==> src/rtl/lab_pkg.sv <==
// Shared encodings and helpers for the lab's counter and sequencer blocks.
package lab_pkg;

    localparam logic DIR_UP   = 1'b0;
    localparam logic DIR_DOWN = 1'b1;

    localparam logic ENC_BIN  = 1'b0;
    localparam logic ENC_GRAY = 1'b1;

    // All-ones value of a width-bit count; the shift wraps to zero at 32 so the
    // subtraction still yields all ones.
    function automatic int unsigned max_val(input int unsigned width);
        return (32'd1 << width) - 32'd1;
    endfunction

endpackage

==> src/rtl/bin2gray.sv <==
// Purely combinational binary-to-reflected-Gray conversion.
module bin2gray #(
    parameter int unsigned WIDTH = 3
) (
    input  logic [WIDTH-1:0] bin,
    output logic [WIDTH-1:0] gray
);

    assign gray = bin ^ (bin >> 1);

endmodule

==> src/rtl/param_updown_counter.sv <==
// WIDTH-bit up/down counter with load, wrap/saturate policy, terminal count
// and a registered boundary-event pulse; output selectable binary or Gray.
module param_updown_counter
    import lab_pkg::*;
#(
    parameter int unsigned      WIDTH     = 3,
    parameter bit               WRAP      = 1'b1,
    parameter logic [WIDTH-1:0] RESET_VAL = '0
) (
    input  logic             clck,
    input  logic             rst,
    input  logic             en,
    input  logic             dir,
    input  logic             load,
    input  logic [WIDTH-1:0] din,
    input  logic             gray_sel,
    output logic [WIDTH-1:0] q,
    output logic             tc,
    output logic             ovf
);

    localparam logic [WIDTH-1:0] MAX = WIDTH'(max_val(WIDTH));

    logic [WIDTH-1:0] cnt;
    logic [WIDTH-1:0] cnt_nxt;
    logic             ovf_nxt;
    logic [WIDTH-1:0] cnt_gray;
    logic             at_max;
    logic             at_min;

    assign at_max = (cnt == MAX);
    assign at_min = (cnt == '0);

    // High when the coming edge will attempt to step past a boundary.
    assign tc = en & ~load & (((dir == DIR_UP) & at_max) | ((dir == DIR_DOWN) & at_min));

    always_comb begin
        cnt_nxt = cnt;
        ovf_nxt = 1'b0;
        if (load) begin
            cnt_nxt = din;
        end else if (en) begin
            ovf_nxt = tc;
            // Saturating policy holds at the boundary; wrap falls out of modulo arithmetic.
            if (!(tc && !WRAP)) begin
                cnt_nxt = (dir == DIR_DOWN) ? cnt - WIDTH'(1) : cnt + WIDTH'(1);
            end
        end
    end

    always_ff @(posedge clck) begin
        if (rst) begin
            cnt <= RESET_VAL;
            ovf <= 1'b0;
        end else begin
            cnt <= cnt_nxt;
            ovf <= ovf_nxt;
        end
    end

    bin2gray #(.WIDTH(WIDTH)) u_bin2gray (
        .bin  (cnt),
        .gray (cnt_gray)
    );

    assign q = (gray_sel == ENC_GRAY) ? cnt_gray : cnt;

endmodule

==> config.mk <==
export PLATFORM = asap7
export DESIGN_NAME = param_updown_counter
export DESIGN_NICKNAME = d
export VERILOG_FILES = /design/src/rtl/lab_pkg.sv /design/src/rtl/bin2gray.sv /design/src/rtl/param_updown_counter.sv
export SDC_FILE = /design/constraint.sdc
export NUM_CORES = 1
export LEC_CHECK = 0
export BUFFER_PORTS_ARGS = -buffer_cell BUFx4_ASAP7_75t_R
export CAP_MARGIN = 20
export CELL_PAD_IN_SITES_DETAIL_PLACEMENT = 0
export CELL_PAD_IN_SITES_GLOBAL_PLACEMENT = 1
export CORE_AREA = 2 2 6.1 6.3
export CORNER = BC
export CTS_CLUSTER_SIZE = 20
export DETAILED_ROUTE_END_ITERATION = 6
export DIE_AREA = 0 0 8.1 8.3
export PLACE_DENSITY_LB_ADDON = 0.1
export SETUP_SLACK_MARGIN = 10.0
export SKIP_LAST_GASP = 1
export SLEW_MARGIN = 25
export SYNTH_ARGS = -nofsm -noshare
export SYNTH_HDL_FRONTEND = slang
export SYNTH_SLANG_ARGS = --single-unit
==> constraint.sdc <==
# times in ps, capacitances in fF
create_clock -name clck -period 170 [get_ports clck]
set_input_delay 17 -clock clck [delete_from_list [all_inputs] [get_ports clck]]
set_output_delay 17 -clock clck [all_outputs]
set_load 5 [all_outputs]
---- Word-level counts from Yosys, hierarchy flattened ----
Index checks and enable logic that the tools add are counted.
word-level totals
  register bits ........................... 4
  output and inout port bits .............. 5
  word-level logic and storage cells ...... 21
  input port bits ......................... 9
operators by class
  bitwise operators ....................... 9
  muxes and demuxes ....................... 4
  add/sub/neg operators ................... 2
  equality and inequality tests ........... 1
  reductions and logical operators ........ 3
operators with widths
  operator               number
  $mux W3                4
  $and A1 B1 Y1          4
  $add A3 B1 Y3 const B  1
  $eq A3 B3 Y1 const B   1
  $logic_not A3 Y1       1
  $not A1 Y1             3
  $reduce_or A3 Y1       1
  $sub A3 B1 Y3 const B  1
  $xor A3 B2 Y3          1
  $reduce_bool A2 Y1     1
  $or A1 B1 Y1           1

---- Longest topological paths before layout ----
Gate-level depths: netlist (run 1).
  word-level depth ........................ 4
  depth in mapped cells ................... 5
  mapped depth without buffers ............ 5

---- Cells and area by module ----
A second synthesis (run 1) with hierarchy kept.
unflattened totals
  cell total of the unflattened synthesis .. 45
  area total of the unflattened synthesis .. 5.016 µm²
by module, submodules not included
  module                area an instance (µm²)  cells an instance  times used
  param_updown_counter  4.593                   42                 1
  bin2gray              0.423                   3                  1

---- Worst setup path before layout (run 1) ----
No wires, ideal clock.
  kind .................................... reg-to-reg
  from .................................... register cnt[0]
  to ...................................... register cnt[2]
  clock period less this slack ............ 165.9 ps
  data arrival time ....................... 151.0 ps
  setup time .............................. 14.9 ps
  cell stages (with the launch flop) ...... 5
  buffers on the path ..................... 0
  path slack .............................. 4.1 ps
  cell sequence ........................... DFFHQNx1 -> FAx1 -> XOR2x2 -> AND5x1 -> OR4x2
between the ends
  cells in the longest elaborated chain, start to end .. 4
  elaborated cells between the ends (all ways) .. 5
  classes of those cells .................. 2 x add/sub; 3 x mux
RTL lines
  item                                                   RTL line                    RTL
  start: declaration                                     param_updown_counter.sv:24  logic [WIDTH-1:0] cnt;
  start signal: assignment                               param_updown_counter.sv:56  cnt <= cnt_nxt;
  $add A3 B1 Y3 / $sub A3 B1 Y3 (equally long branches)  param_updown_counter.sv:46  cnt_nxt = (dir == DIR_DOWN) ? cnt - WIDTH'(1) : cnt + WIDTH'(1);
  $mux W3 *                                              param_updown_counter.sv:46
  $mux W3 *                                              param_updown_counter.sv:42  end else if (en) begin
  $mux W3 *                                              param_updown_counter.sv:40  if (load) begin
Mark *: on every way between the ends. The rest lies on a longest branch, timed or not. The select of a mux whose other input is x is not followed.
A chain may end at the register's enable or synchronous reset.

---- Final worst setup path (run 1) ----
  from .................................... register cnt[0]
  to ...................................... output tc
between the ends
  cells in the longest elaborated chain, start to end .. 4
  elaborated cells between the ends (all ways) .. 6
  classes of those cells .................. 1 x eq/ne; 4 x bitwise; 1 x reduce/logical
RTL lines
  item                                                     RTL line                                                RTL
  $eq A3 B3 Y1 / $logic_not A3 Y1 (equally long branches)  param_updown_counter.sv:31, param_updown_counter.sv:32
  $and A1 B1 Y1                                            param_updown_counter.sv:35                              assign tc = en & ~load & (((dir == DIR_UP) & at_max) | ((dir == DIR_DOWN) & at_min));
  $or A1 B1 Y1 *                                           param_updown_counter.sv:35
  $and A1 B1 Y1 *                                          param_updown_counter.sv:35
  end: declaration                                         param_updown_counter.sv:18                              output logic tc,
Mark *: on every way between the ends. The rest lies on a longest branch, timed or not.

==> out/summary.log, run 1 <==
qor: setup_path.critical_path_required 153 ps
qor: power_and_ir_drop.total_power 0.148 mW
qor: drt.viasPerCell 4.33
qor: cells_and_area.antenna_cells 0
qor: timing.slew_headroom 0.912
qor: drt.routed_wl 113 microns
qor: floorplan.design.die.area 67.2 sq um
qor: synthesis.library_cell_with_the_highest_instance_count_after_synthesis INVx1
qor: global_routing.m3_layer_usage_reported_by_global_route 0.0446
qor: floorplan.io_pins 14
qor: power_and_ir_drop.power_frac_seq 0.289
qor: setup_path.worstSetupEndpointType output port
qor: power_and_ir_drop.total_switching_power 0.0436 mW
qor: synthesis.synth_area_per_cell 0.116 sq um
qor: timing.fmax 6070 MHz
qor: setup_path.ff2ff_setup_slack 11 ps
qor: power_and_ir_drop.pwr-share-comb 0.456
qor: setup_path.crit_path_start_kind flip-flop
qor: synthesis.ys_dominant_reg_cell DFFHQNx1
qor: global_routing.grtUsagem4 0.0210
qor: floorplan.core_area 16.2 sq um
qor: setup_path.r2r-end cnt[1]
qor: power_and_ir_drop.power_leakage 5.57 nW
qor: place.hpwlAfterDp 94.1 microns
qor: timing.finalWorstPathRequiredPeriod 165 ps
qor: setup_path.critPathArrivalTime 148 ps
qor: synthesis.synth_seq_cells 4
qor: clock_tree.holdBufCountCts 0
qor: setup_path.worst_r2r_path_depth 5
qor: synthesis.synthDominantAreaCellType DFFHQNx1
qor: clock_tree.clk-insertion-delay-late 25 ps
qor: synthesis.instance_count_of_the_mapped_netlist 38
qor: power_and_ir_drop.sw_frac 0.295
qor: synthesis.async_flop_share 0
qor: setup_path.critical_path.endpoint tc
qor: timing.fin_worst_hold_slack 14.5 ps
qor: synthesis.synth_top_cells_by_area DFFHQNx1, XNOR2x2, AND2x2, NOR2x1, INVx1
qor: setup_path.crit_start cnt[0]
qor: clock_tree.cts_inserted_buffers 3
qor: synthesis.synth_nets 48
qor: cells_and_area.count_of_nets_after_finishing 74
qor: status.run_status finished clean
qor: setup_path.critical_path.reg2reg.startpoint cnt[1]
qor: synthesis.number_of_unique_standard_cell_types_used_by_synthesis 16
qor: drt.vias 398
qor: clock_tree.clockRootBuffer BUFx2
qor: drt.dr.first_iter.drc_count 1
qor: timing.rsz0062_at_grt true
qor: timing.final_max_slew_viol_count 0
qor: min_path.min-delay-path-class primary input to flip-flop
qor: flow_run.max_cap_violations 0
qor: synthesis.synthTopCellsByCount INVx1, AND2x2, DFFHQNx1, NOR2x1, XNOR2x2
qor: clock_tree.cts_htree_levels 1
qor: place.io_buffer_count 13
qor: power_and_ir_drop.p_int 0.104 mW
qor: setup_path.ws_path_type flip-flop to output port
qor: power_and_ir_drop.irDropWorstVdd 3350 uV
qor: power_and_ir_drop.pwr_density_cell 19000 nW/um^2
qor: global_routing.groute.layer.m2.usage 0.0351
qor: timing.timing_hold_violations_final 0
qor: clock_tree.clkSinkCount 4
qor: global_routing.gr-total-overflow 0
qor: global_routing.grt_pass1_wl 181 microns
qor: floorplan.dieHeight 8.30 microns
qor: cells_and_area.final_core_util 0.482
qor: clock_tree.cts_buffer_depth 2
qor: global_routing.grt_pass1_vias 409
qor: floorplan.horiz_die_dim 8.10 microns
qor: drt.drt.antenna.violating_nets 0
qor: timing.skew 0.815 ps
qor: cells_and_area.synthToLayoutAreaGrowth 77.7%
qor: synthesis.synth_area 4.39 sq um
qor: min_path.min_from en
qor: drt.drt-wirelength-per-cell 1.23 microns
qor: cells_and_area.fillers 100
qor: timing.setup-violations-final 0
qor: cells_and_area.drive_gt1_frac 0.677
qor: synthesis.yosys_warnings 1
qor: global_routing.grt_start_max_net_pins 8
qor: place.globalplace.congestion 0.490
qor: power_and_ir_drop.share_clk_of_total_power 0.254
qor: timing.timing_worst_slew_pin_value 28.3 ps
qor: drt.remaining_drcs 0
qor: floorplan.core.rowCount 15
qor: global_routing.grt-busiest-layer M3
qor: drt.drtPass1Iterations 2
qor: clock_tree.cts.clk_slew.worst_paths 7 ps
qor: global_routing.grt_util_all_layers 0.0223
qor: timing.fin_setup_tns 0 ps
qor: floorplan.start_util 0.271
qor: place.place_area 6.72 sq um
qor: setup_path.critical_path.max_fanout 4
qor: synthesis.ys_seq_area_frac 0.266
qor: timing.fin_crit_sh 0.969
qor: synthesis.yosys.area.top_type_share 0.266
qor: clock_tree.tritoncts done
qor: cells_and_area.design_area 7.80 sq um
## cells in the final DEF (no fill, tap or decap), types with 2 or more instances in the layout
| master | count |
|---|---|
| NOR2x1 | 4 |
| AO21x1 | 2 |
| DFFHQNx2 | 3 |
| AND3x1 | 2 |
| BUFx2 | 3 |
| BUFx4 | 10 |
| AND4x2 | 2 |
| AND2x2 | 5 |
| XNOR2x2 | 3 |
| INVx1 | 6 |
| BUFx6f | 4 |
| OR3x1 | 2 |
| BUFx3 | 7 |
## worst max-delay path, stage by stage, from the launching register on
cell and delay [ps]:
DFFHQNx2 44, AND4x2 27, AO21x1 14, AND3x1 21, BUFx6f 15
## worst min path at each step
stage | end | slack, ps | cells past startpoint
after global placement | ovf | 41 | 2
after floorplan | ovf | 18 | 1
final | ovf | 14 | 2
after CTS | ovf | 14 | 2
after detailed placement | ovf | 41 | 2
after global routing | ovf | 14 | 2
## flip-flops by register name (all words and copies together), names as in the netlist
register and count:
cnt 3, ovf 1
## cell type report
class | count | area [sq um] | area share
multi-input cells | 26 | 2.84 | 0.364
repair buffers | 22 | 2.33 | 0.299
flip-flops and latches | 4 | 1.21 | 0.155
well taps | 30 | 0.875 | 0.112
inverters | 7 | 0.321 | 0.0411
clock buffers | 3 | 0.219 | 0.0280
## power groups by stage
stage	Sequential, mW	Combinational [mW]	Clock [mW]
after global routing	0.0431	0.0701	0.0396
after floorplan	0.0453	0.0335	0
after detailed placement	0.0444	0.0540	0
final	0.0428	0.0676	0.0377
after global placement	0.0443	0.0538	0
after CTS	0.0430	0.0646	0.0381
## metal layers
metal / wire length (microns) / share of wire
M2: 39 / 0.35
M3: 53 / 0.47
M4: 15 / 0.13
M5: 5 / 0.044
M6: 0 / 0
M7: 0 / 0
## repair_timing
item | in CTS | in global routing
cloned | 0 | 0
setup buffers | 6 | 1
pin swaps | 1 | 8
resized for setup | 7 | 2
setup endpoints to repair | 3 | 5
## logic make-up after synthesis
kind of cell,after synthesis,synth area share
AOI/OAI and AO/OA,3,0.0664
and+or+nand+nor,18,0.389
DFF,4,0.266
adders and majority gates,1,0.0465
xor gates and xnor gates,4,0.146
buffers and inverters,8,0.0864
## metrics by stage
stage               std cells  setup WS, ps
floorplan                  38          11.2
global placement           82          15.2
detailed placement         82          14.2
CTS                        91          4.92
global route               92          1.97
finish                     92          5.26
No activity file was read; power rests on OpenSTA's default activity.
==> run 2: changes to the inputs <==
PLACE_DENSITY = 0.75   (was default)
PLACE_DENSITY_LB_ADDON = default   (was 0.1)
==> run 2 against run 1 <==
Worst setup slack better by 0.98 ps. Sequential share of layout area up 0.058 points. Utilization down 0.18 points. Clock power about the same. First-iteration DRC count rose to 4.0 times the previous value. Maximum frequency up 0.60%. Sequential power about the same. Via count down 3.3%. Global-route usage down 0.21 points. Hold slack worse by 0.43 ps. Largest power group unchanged. Highest routed layer unchanged.
==> out/summary.log, run 2 (same netlist as run 1, synthesis figures left out) <==
qor: status.run_status finished clean
qor: global_routing.grt_start_max_net_pins 8 [unchanged]
qor: min_path.hold_depth 2 [unchanged]
qor: power_and_ir_drop.power_frac_seq 0.292 [+0.003]
qor: timing.skew 0.908 ps [+0.0937 ps]
qor: global_routing.grt_pass1_wl 168 microns [-7.2%]
qor: flow_run.max_cap_violations 0 [unchanged]
qor: cells_and_area.largestRegisters cnt x3, ovf x1
qor: clock_tree.clk-insertion-delay-late 25 ps [about the same]
qor: cells_and_area.synthToLayoutAreaGrowth 77.1%
qor: timing.setup-violations-final 0 [unchanged]
qor: floorplan.core.rowCount 15 [unchanged]
qor: cells_and_area.layout.cells.most_common_list BUFx4, INVx1, BUFx3
qor: floorplan.horiz_die_dim 8.10 microns [unchanged]
qor: clock_tree.cts.clk_slew.worst_paths 7 ps [about the same]
qor: clock_tree.cts_inserted_buffers 3 [unchanged]
qor: clock_tree.clkSinkCount 4 [unchanged]
qor: floorplan.design.die.area 67.2 sq um [unchanged]
qor: drt.dr.first_iter.drc_count 4 [+3]
qor: power_and_ir_drop.sw_frac 0.295 [+0.000400]
qor: timing.final_max_slew_viol_count 0 [unchanged]
qor: setup_path.critical_path.max_fanout 4 [unchanged]
qor: timing.setup_slack 6.24 ps [+0.979 ps]
qor: clock_tree.tritoncts done
qor: cells_and_area.largest_reg_flops 3 [unchanged]
qor: power_and_ir_drop.share_clk_of_total_power 0.255 [about the same]
qor: clock_tree.holdBufCountCts 0 [unchanged]
qor: setup_path.worstSetupEndpointType output port
qor: clock_tree.cts_htree_levels 1 [unchanged]
qor: timing.rsz0062_at_grt true
qor: place.dp_cells 82 [unchanged]
qor: timing.finalWorstPathRequiredPeriod 164 ps [-0.979 ps]
qor: timing.slew_headroom 0.916 [+0.00420]
qor: drt.viasPerCell 4.23 [-2.2%]
qor: power_and_ir_drop.pwr-share-comb 0.453 [-0.003]
qor: power_and_ir_drop.pwr_density_cell 18900 nW/um^2 [-0.49%]
qor: floorplan.io_pins 14 [unchanged]
qor: floorplan.start_util 0.271 [unchanged]
qor: clock_tree.cts_buffer_depth 2 [unchanged]
qor: drt.drt.antenna.violating_nets 0 [unchanged]
qor: place.hpwlAfterDp 84.8 microns [-9.9%]
qor: drt.vias 385 [-3.3%]
qor: power_and_ir_drop.total_power 0.147 mW [-0.86%]
qor: power_and_ir_drop.power_leakage 5.50 nW [-1.3%]
qor: drt.routed_wl 100 microns [-12%]
qor: setup_path.critPathArrivalTime 147 ps [about the same]
qor: power_and_ir_drop.total_switching_power 0.0433 mW [-0.73%]
qor: cells_and_area.layoutNonFillerInstCount 91 [-1.1%]
qor: power_and_ir_drop.p_int 0.103 mW [-0.92%]
qor: cells_and_area.max_flop_register cnt
qor: timing.timing_worst_slew_pin_value 27.0 ps [-1.35 ps]
qor: cells_and_area.count_of_nets_after_finishing 73 [-1.4%]
qor: place.io_buffer_count 13 [unchanged]
qor: place.globalplace.congestion 0.495 [+0.98%]
qor: setup_path.critical_path_required 153 ps [about the same]
qor: min_path.min-delay-path-class primary input to flip-flop
qor: power_and_ir_drop.irDropWorstVdd 3310 uV [-1.1%]
qor: drt.remaining_drcs 0 [unchanged]
qor: timing.fin_setup_tns 0 ps [unchanged]
qor: drt.drtPass1Iterations 2 [unchanged]
qor: timing.timing_hold_violations_final 0 [unchanged]
qor: floorplan.core_area 16.2 sq um [unchanged]
qor: setup_path.crit_path_start_kind flip-flop
qor: drt.drt-wirelength-per-cell 1.10 microns [-11%]
qor: setup_path.ff2ff_setup_slack 12 ps [about the same]
qor: clock_tree.clockRootBuffer BUFx2
qor: timing.fmax 6110 MHz [+0.60%]
qor: cells_and_area.antenna_cells 0 [unchanged]
qor: global_routing.grt_pass1_vias 405 [-0.98%]
qor: place.dp_slack 17.7 ps [+3.50 ps]
qor: floorplan.dieHeight 8.30 microns [unchanged]
qor: global_routing.gr-total-overflow 0 [unchanged]
qor: cells_and_area.mostFrequentLayoutCell BUFx4
qor: setup_path.ws_path_type flip-flop to output port
qor: cells_and_area.drive_gt1_frac 0.689 [+0.0111]
qor: timing.fin_crit_sh 0.963 [-0.00576]
qor: setup_path.worst_r2r_path_depth 5 [unchanged]
qor: global_routing.grt_util_all_layers 0.0202 [-0.00208]
## run 2: cell type report
cell class | count | area (sq um)
Fill cell | 100 | 8.41
Multi-Input combinational cell | 26 | 2.90
Timing Repair Buffer | 21 | 2.25
Sequential cell | 4 | 1.21
Tap cell | 30 | 0.875
Inverter | 7 | 0.321
Clock buffer | 3 | 0.219
## run 2: worst max-delay path, stage by stage (launching register included)
cell      delay (ps)
DFFHQNx2          45
BUFx3             17
NOR2x1             7
AO21x1            15
AND3x1            21
BUFx6f            15
## run 2: power groups by stage
stage          Clock (mW)  Combinational (mW)  Sequential, mW
6_report           0.0374              0.0665          0.0429
5_1_grt            0.0397              0.0688          0.0430
4_1_cts            0.0379              0.0637          0.0427
3_5_place_dp            0              0.0539          0.0441
3_3_place_gp            0              0.0541          0.0440
2_1_floorplan           0              0.0335          0.0453
## run 2: per-stage QoR
stage | hold WS, ps | area [sq um] | util
after floorplan | 17.8 | 4.42 | -
after global routing | 13.9 | 7.77 | 0.480
after CTS | 13.7 | 7.55 | 0.467
after global placement | 40.7 | 6.72 | 0.415
final | 14.0 | 7.77 | 0.480
after detailed placement | 40.7 | 6.72 | 0.415
## run 2: path summary, 6_finish.rpt
kind,startpoint,end
setup / recovery,cnt[2],tc
hold / removal,en,ovf
setup reg to reg,cnt[1],cnt[2]
hold reg to reg,cnt[1],ovf
## run 2: timing repair
action,CTS,global route
pin swaps,2,6
gates resized for setup,8,4
cloned,0,0
hold endpoints to repair,0,0
setup buffers,5,1
endpoints found under the setup margin,3,4
## run 2: metal layers
metal / track usage / wire length, microns / vias up
M1: - / - / 169
M2: 0.0367 / 38 / 189
M3: 0.0325 / 40 / 21
M4: 0.0192 / 14 / 6
M5: 0.0131 / 6 / 0
M6: 0 / 0 / 0
M7: 0 / 0 / -
==> run 3: changes to the inputs <==
CORE_AREA = default   (was 2 2 6.1 6.3)
CORE_MARGIN = 2   (was default)
CORE_UTILIZATION = 31   (was default)
DIE_AREA = default   (was 0 0 8.1 8.3)
PLACE_DENSITY = 0.81   (was 0.75)
SYNTH_HIERARCHICAL = 1   (was default)
SYNTH_MINIMUM_KEEP_SIZE = 0   (was default)
==> run 3 against run 2 <==
The run now ends with setup timing unresolved. Final area rose by 3.9%. Die area shrank 4.3%. Non-clock buffer count fell by 1. Synthesized cell count up 18%. Clock power increased by 23%. Largest cell class unchanged. Highest routed layer unchanged.
==> out/summary.log, run 3 <==
qor: drt.viasPerCell 4.22 [-0.23%]
qor: global_routing.grt_pass1_vias 409 [+0.99%]
qor: floorplan.start_util 0.337 [+0.0654]
qor: cells_and_area.max_flop_register cnt
qor: synthesis.ys_dominant_reg_cell DFFHQNx1
qor: flow_run.max_cap_violations 0 [unchanged]
qor: clock_tree.clkSinkCount 4 [unchanged]
qor: drt.drt.antenna.violating_nets 0 [unchanged]
qor: setup_path.worstSetupEndpointType output port
qor: synthesis.synthDominantAreaCellType DFFHQNx1
qor: setup_path.critical_path_required 153 ps [about the same]
qor: cells_and_area.final_core_util 0.542 [+0.0619]
qor: floorplan.design.die.area 64.4 sq um [-4.3%]
qor: clock_tree.tritoncts done
qor: drt.dr.first_iter.drc_count 10 [+6]
qor: clock_tree.cts_buffer_depth 2 [unchanged]
qor: clock_tree.cts_htree_levels 1 [unchanged]
qor: synthesis.library_cell_with_the_highest_instance_count_after_synthesis INVx1
qor: drt.drt-wirelength-per-cell 1.06 microns [-3.3%]
qor: cells_and_area.layout.cells.most_common_list BUFx4, INVx1, NOR2x1
qor: cells_and_area.antenna_cells 0 [unchanged]
qor: timing.final_max_slew_viol_count 0 [unchanged]
qor: setup_path.ws_path_type flip-flop to output port
qor: drt.routed-wl-m3 42 microns [+5.0%]
qor: clock_tree.clk-insertion-delay-late 26 ps [about the same]
qor: cells_and_area.count_of_nets_after_finishing 78 [+6.8%]
qor: timing.skew 1.66 ps [+0.753 ps]
qor: cells_and_area.mostFrequentLayoutCell BUFx4
qor: timing.setup_slack -5.02 ps [-11.3 ps]
qor: power_and_ir_drop.pwr_density_cell 19700 nW/um^2 [+4.2%]
qor: global_routing.grt_start_max_net_pins 8 [unchanged]
qor: drt.vias 401 [+4.2%]
qor: cells_and_area.drive_gt1_frac 0.582 [-0.106]
qor: synthesis.number_of_unique_standard_cell_types_used_by_synthesis 22 [+6]
qor: drt.remaining_drcs 0 [unchanged]
qor: power_and_ir_drop.power_leakage 5.56 nW [+1.1%]
qor: setup_path.crit_path_start_kind flip-flop
qor: cells_and_area.fillers 99 [-1.0%]
qor: synthesis.synth_seq_cells 4 [unchanged]
qor: setup_path.critical_path.max_fanout 3 [-1]
qor: floorplan.core_area 14.9 sq um [-7.9%]
qor: synthesis.synthTopCellsByCount INVx1, NOR2x1, DFFHQNx1, AND2x2, AO21x1
qor: timing.slew_headroom 0.916 [about the same]
qor: place.hpwlAfterDp 87.4 microns [+3.1%]
qor: setup_path.ff2ff_setup_slack 6 ps [-5 ps]
qor: timing.fin_setup_tns -6.38 ps [-6.38 ps]
qor: cells_and_area.largestRegisters cnt x3, ovf x1
qor: synthesis.yosys_warnings 33 [+32]
qor: timing.fmax 5710 MHz [-6.4%]
qor: clock_tree.clockRootBuffer BUFx2
qor: synthesis.yosys.area.top_type_share 0.233 [-0.0332]
qor: synthesis.ys_seq_area_frac 0.233 [-0.0332]
qor: status.violated_checks setup timing
qor: clock_tree.cts.clk_slew.worst_paths 9 ps [about the same]
qor: cells_and_area.synthToLayoutAreaGrowth 61.0%
qor: synthesis.instance_count_of_the_mapped_netlist 45 [+18%]
qor: power_and_ir_drop.irDropWorstVdd 4630 uV [+40%]
qor: global_routing.grt_util_all_layers 0.0213 [+0.00104]
qor: synthesis.synth_top_cells_by_area DFFHQNx1, NOR2x1, INVx1, XOR2x1, AND2x2
qor: drt.drt-m2-wl 42 microns [+11%]
qor: timing.setup-violations-final 2 [+2]
qor: timing.timing_worst_slew_pin_value 27.0 ps [+0.0708 ps]
qor: drt.routed_wl 101 microns [+1.0%]
qor: floorplan.core.rowCount 14 [-1]
qor: synthesis.synth_area 5.02 sq um [+14%]
qor: place.dp_slack 14.7 ps [-2.98 ps]
qor: place.io_buffer_count 13 [unchanged]
qor: timing.rsz0062_at_grt true
qor: global_routing.grt_pass1_wl 174 microns [+3.6%]
qor: timing.timing_hold_violations_final 0 [unchanged]
qor: synthesis.synth_nets 55 [+15%]
qor: cells_and_area.largest_reg_flops 3 [unchanged]
qor: floorplan.horiz_die_dim 8.02 microns [-0.96%]
qor: min_path.min-delay-path-class primary input to flip-flop
qor: drt.detail_route_m4_wl 8 microns [-43%]
qor: timing.finalWorstPathRequiredPeriod 175 ps [+11.3 ps]
qor: status.run_status finished, violations left
qor: drt.drtPass1Iterations 2 [unchanged]
qor: floorplan.io_pins 14 [unchanged]
qor: synthesis.synth_area_per_cell 0.111 sq um [-3.5%]
qor: setup_path.critPathArrivalTime 158 ps [+11 ps]
qor: place.globalplace.congestion 0.469 [-5.2%]
qor: floorplan.dieHeight 8.02 microns [-3.3%]
qor: timing.fin_crit_sh 1.03 [+0.0662]
qor: global_routing.gr-total-overflow 0 [unchanged]
qor: clock_tree.cts_inserted_buffers 3 [unchanged]
qor: synthesis.async_flop_share 0 [unchanged]
## run 3: what timing repair did
| item | CTS | global route |
|---|---|---|
| resized for setup | 6 | 1 |
| hold buffers | 0 | 0 |
| setup buffers | 5 | 0 |
| endpoints found under the setup margin | 3 | 5 |
## run 3: final cells by class
class	instances	area, sq um	area share
Timing Repair Buffer	20	2.10	0.260
Sequential cell	4	1.21	0.150
Inverter	9	0.423	0.0523
Clock buffer	4	0.292	0.0361
Tap cell	28	0.816	0.101
Multi-Input combinational cell	30	3.24	0.401
## run 3: through the flow
stage / hold WS, ps / std cells / instance area (sq um) / power [mW]
2_1_floorplan: 17.8 / 45 / 5.04 / 0.0875
3_3_place_gp: 40.7 / 86 / 7.14 / 0.105
3_5_place_dp: 40.5 / 86 / 7.14 / 0.105
4_1_cts: 13.7 / 95 / 8.06 / 0.160
5_1_grt: 13.5 / 95 / 8.08 / 0.165
6_report: 14.3 / 95 / 8.08 / 0.159
## run 3: power by group
group	internal, mW	total, mW	switching, mW	leakage (nW)
registers	0.0400	0.0435	0.00345	0.764
clock network	0.0307	0.0460	0.0153	0.174
logic	0.0405	0.0695	0.0290	4.62
total	0.111	0.159	0.0477	5.56
## run 3: kinds of logic (layout without fill, tap and decap cells)
group | after synthesis | after routing | synth area share
buffers and inverters | 11 | 33 | 0.122
AO/OA/AOI/OAI | 6 | 6 | 0.116
XOR/XNOR | 4 | 4 | 0.134
AND/OR/NAND/NOR | 19 | 19 | 0.355
adder cells (fa/ha/maj) | 1 | 1 | 0.0407
flip-flops | 4 | 4 | 0.233
## run 3: layer usage
layer	track usage	part of all wire	up-vias
M7	0	0	-
M6	0	0	0
M5	0.0169	0.059	0
M4	0.0118	0.079	7
M3	0.0357	0.42	19
M2	0.0412	0.42	191
M1	-	-	184
## run 3: critical path, stage by stage (launching register included)
cell and delay [ps]:
DFFHQNx2 46, BUFx6f 16, AND4x1 21, AO21x2 14, AND3x1 20, BUFx6f 15
## run 3: worst paths after layout
| path | from | endpoint | cells after the start |
|---|---|---|---|
| min reg2reg | cnt[2] | ovf | 3 |
| min | en | ovf | 2 |
| max reg2reg | cnt[1] | cnt[2] | 5 |
| max | cnt[0] | tc | 5 |
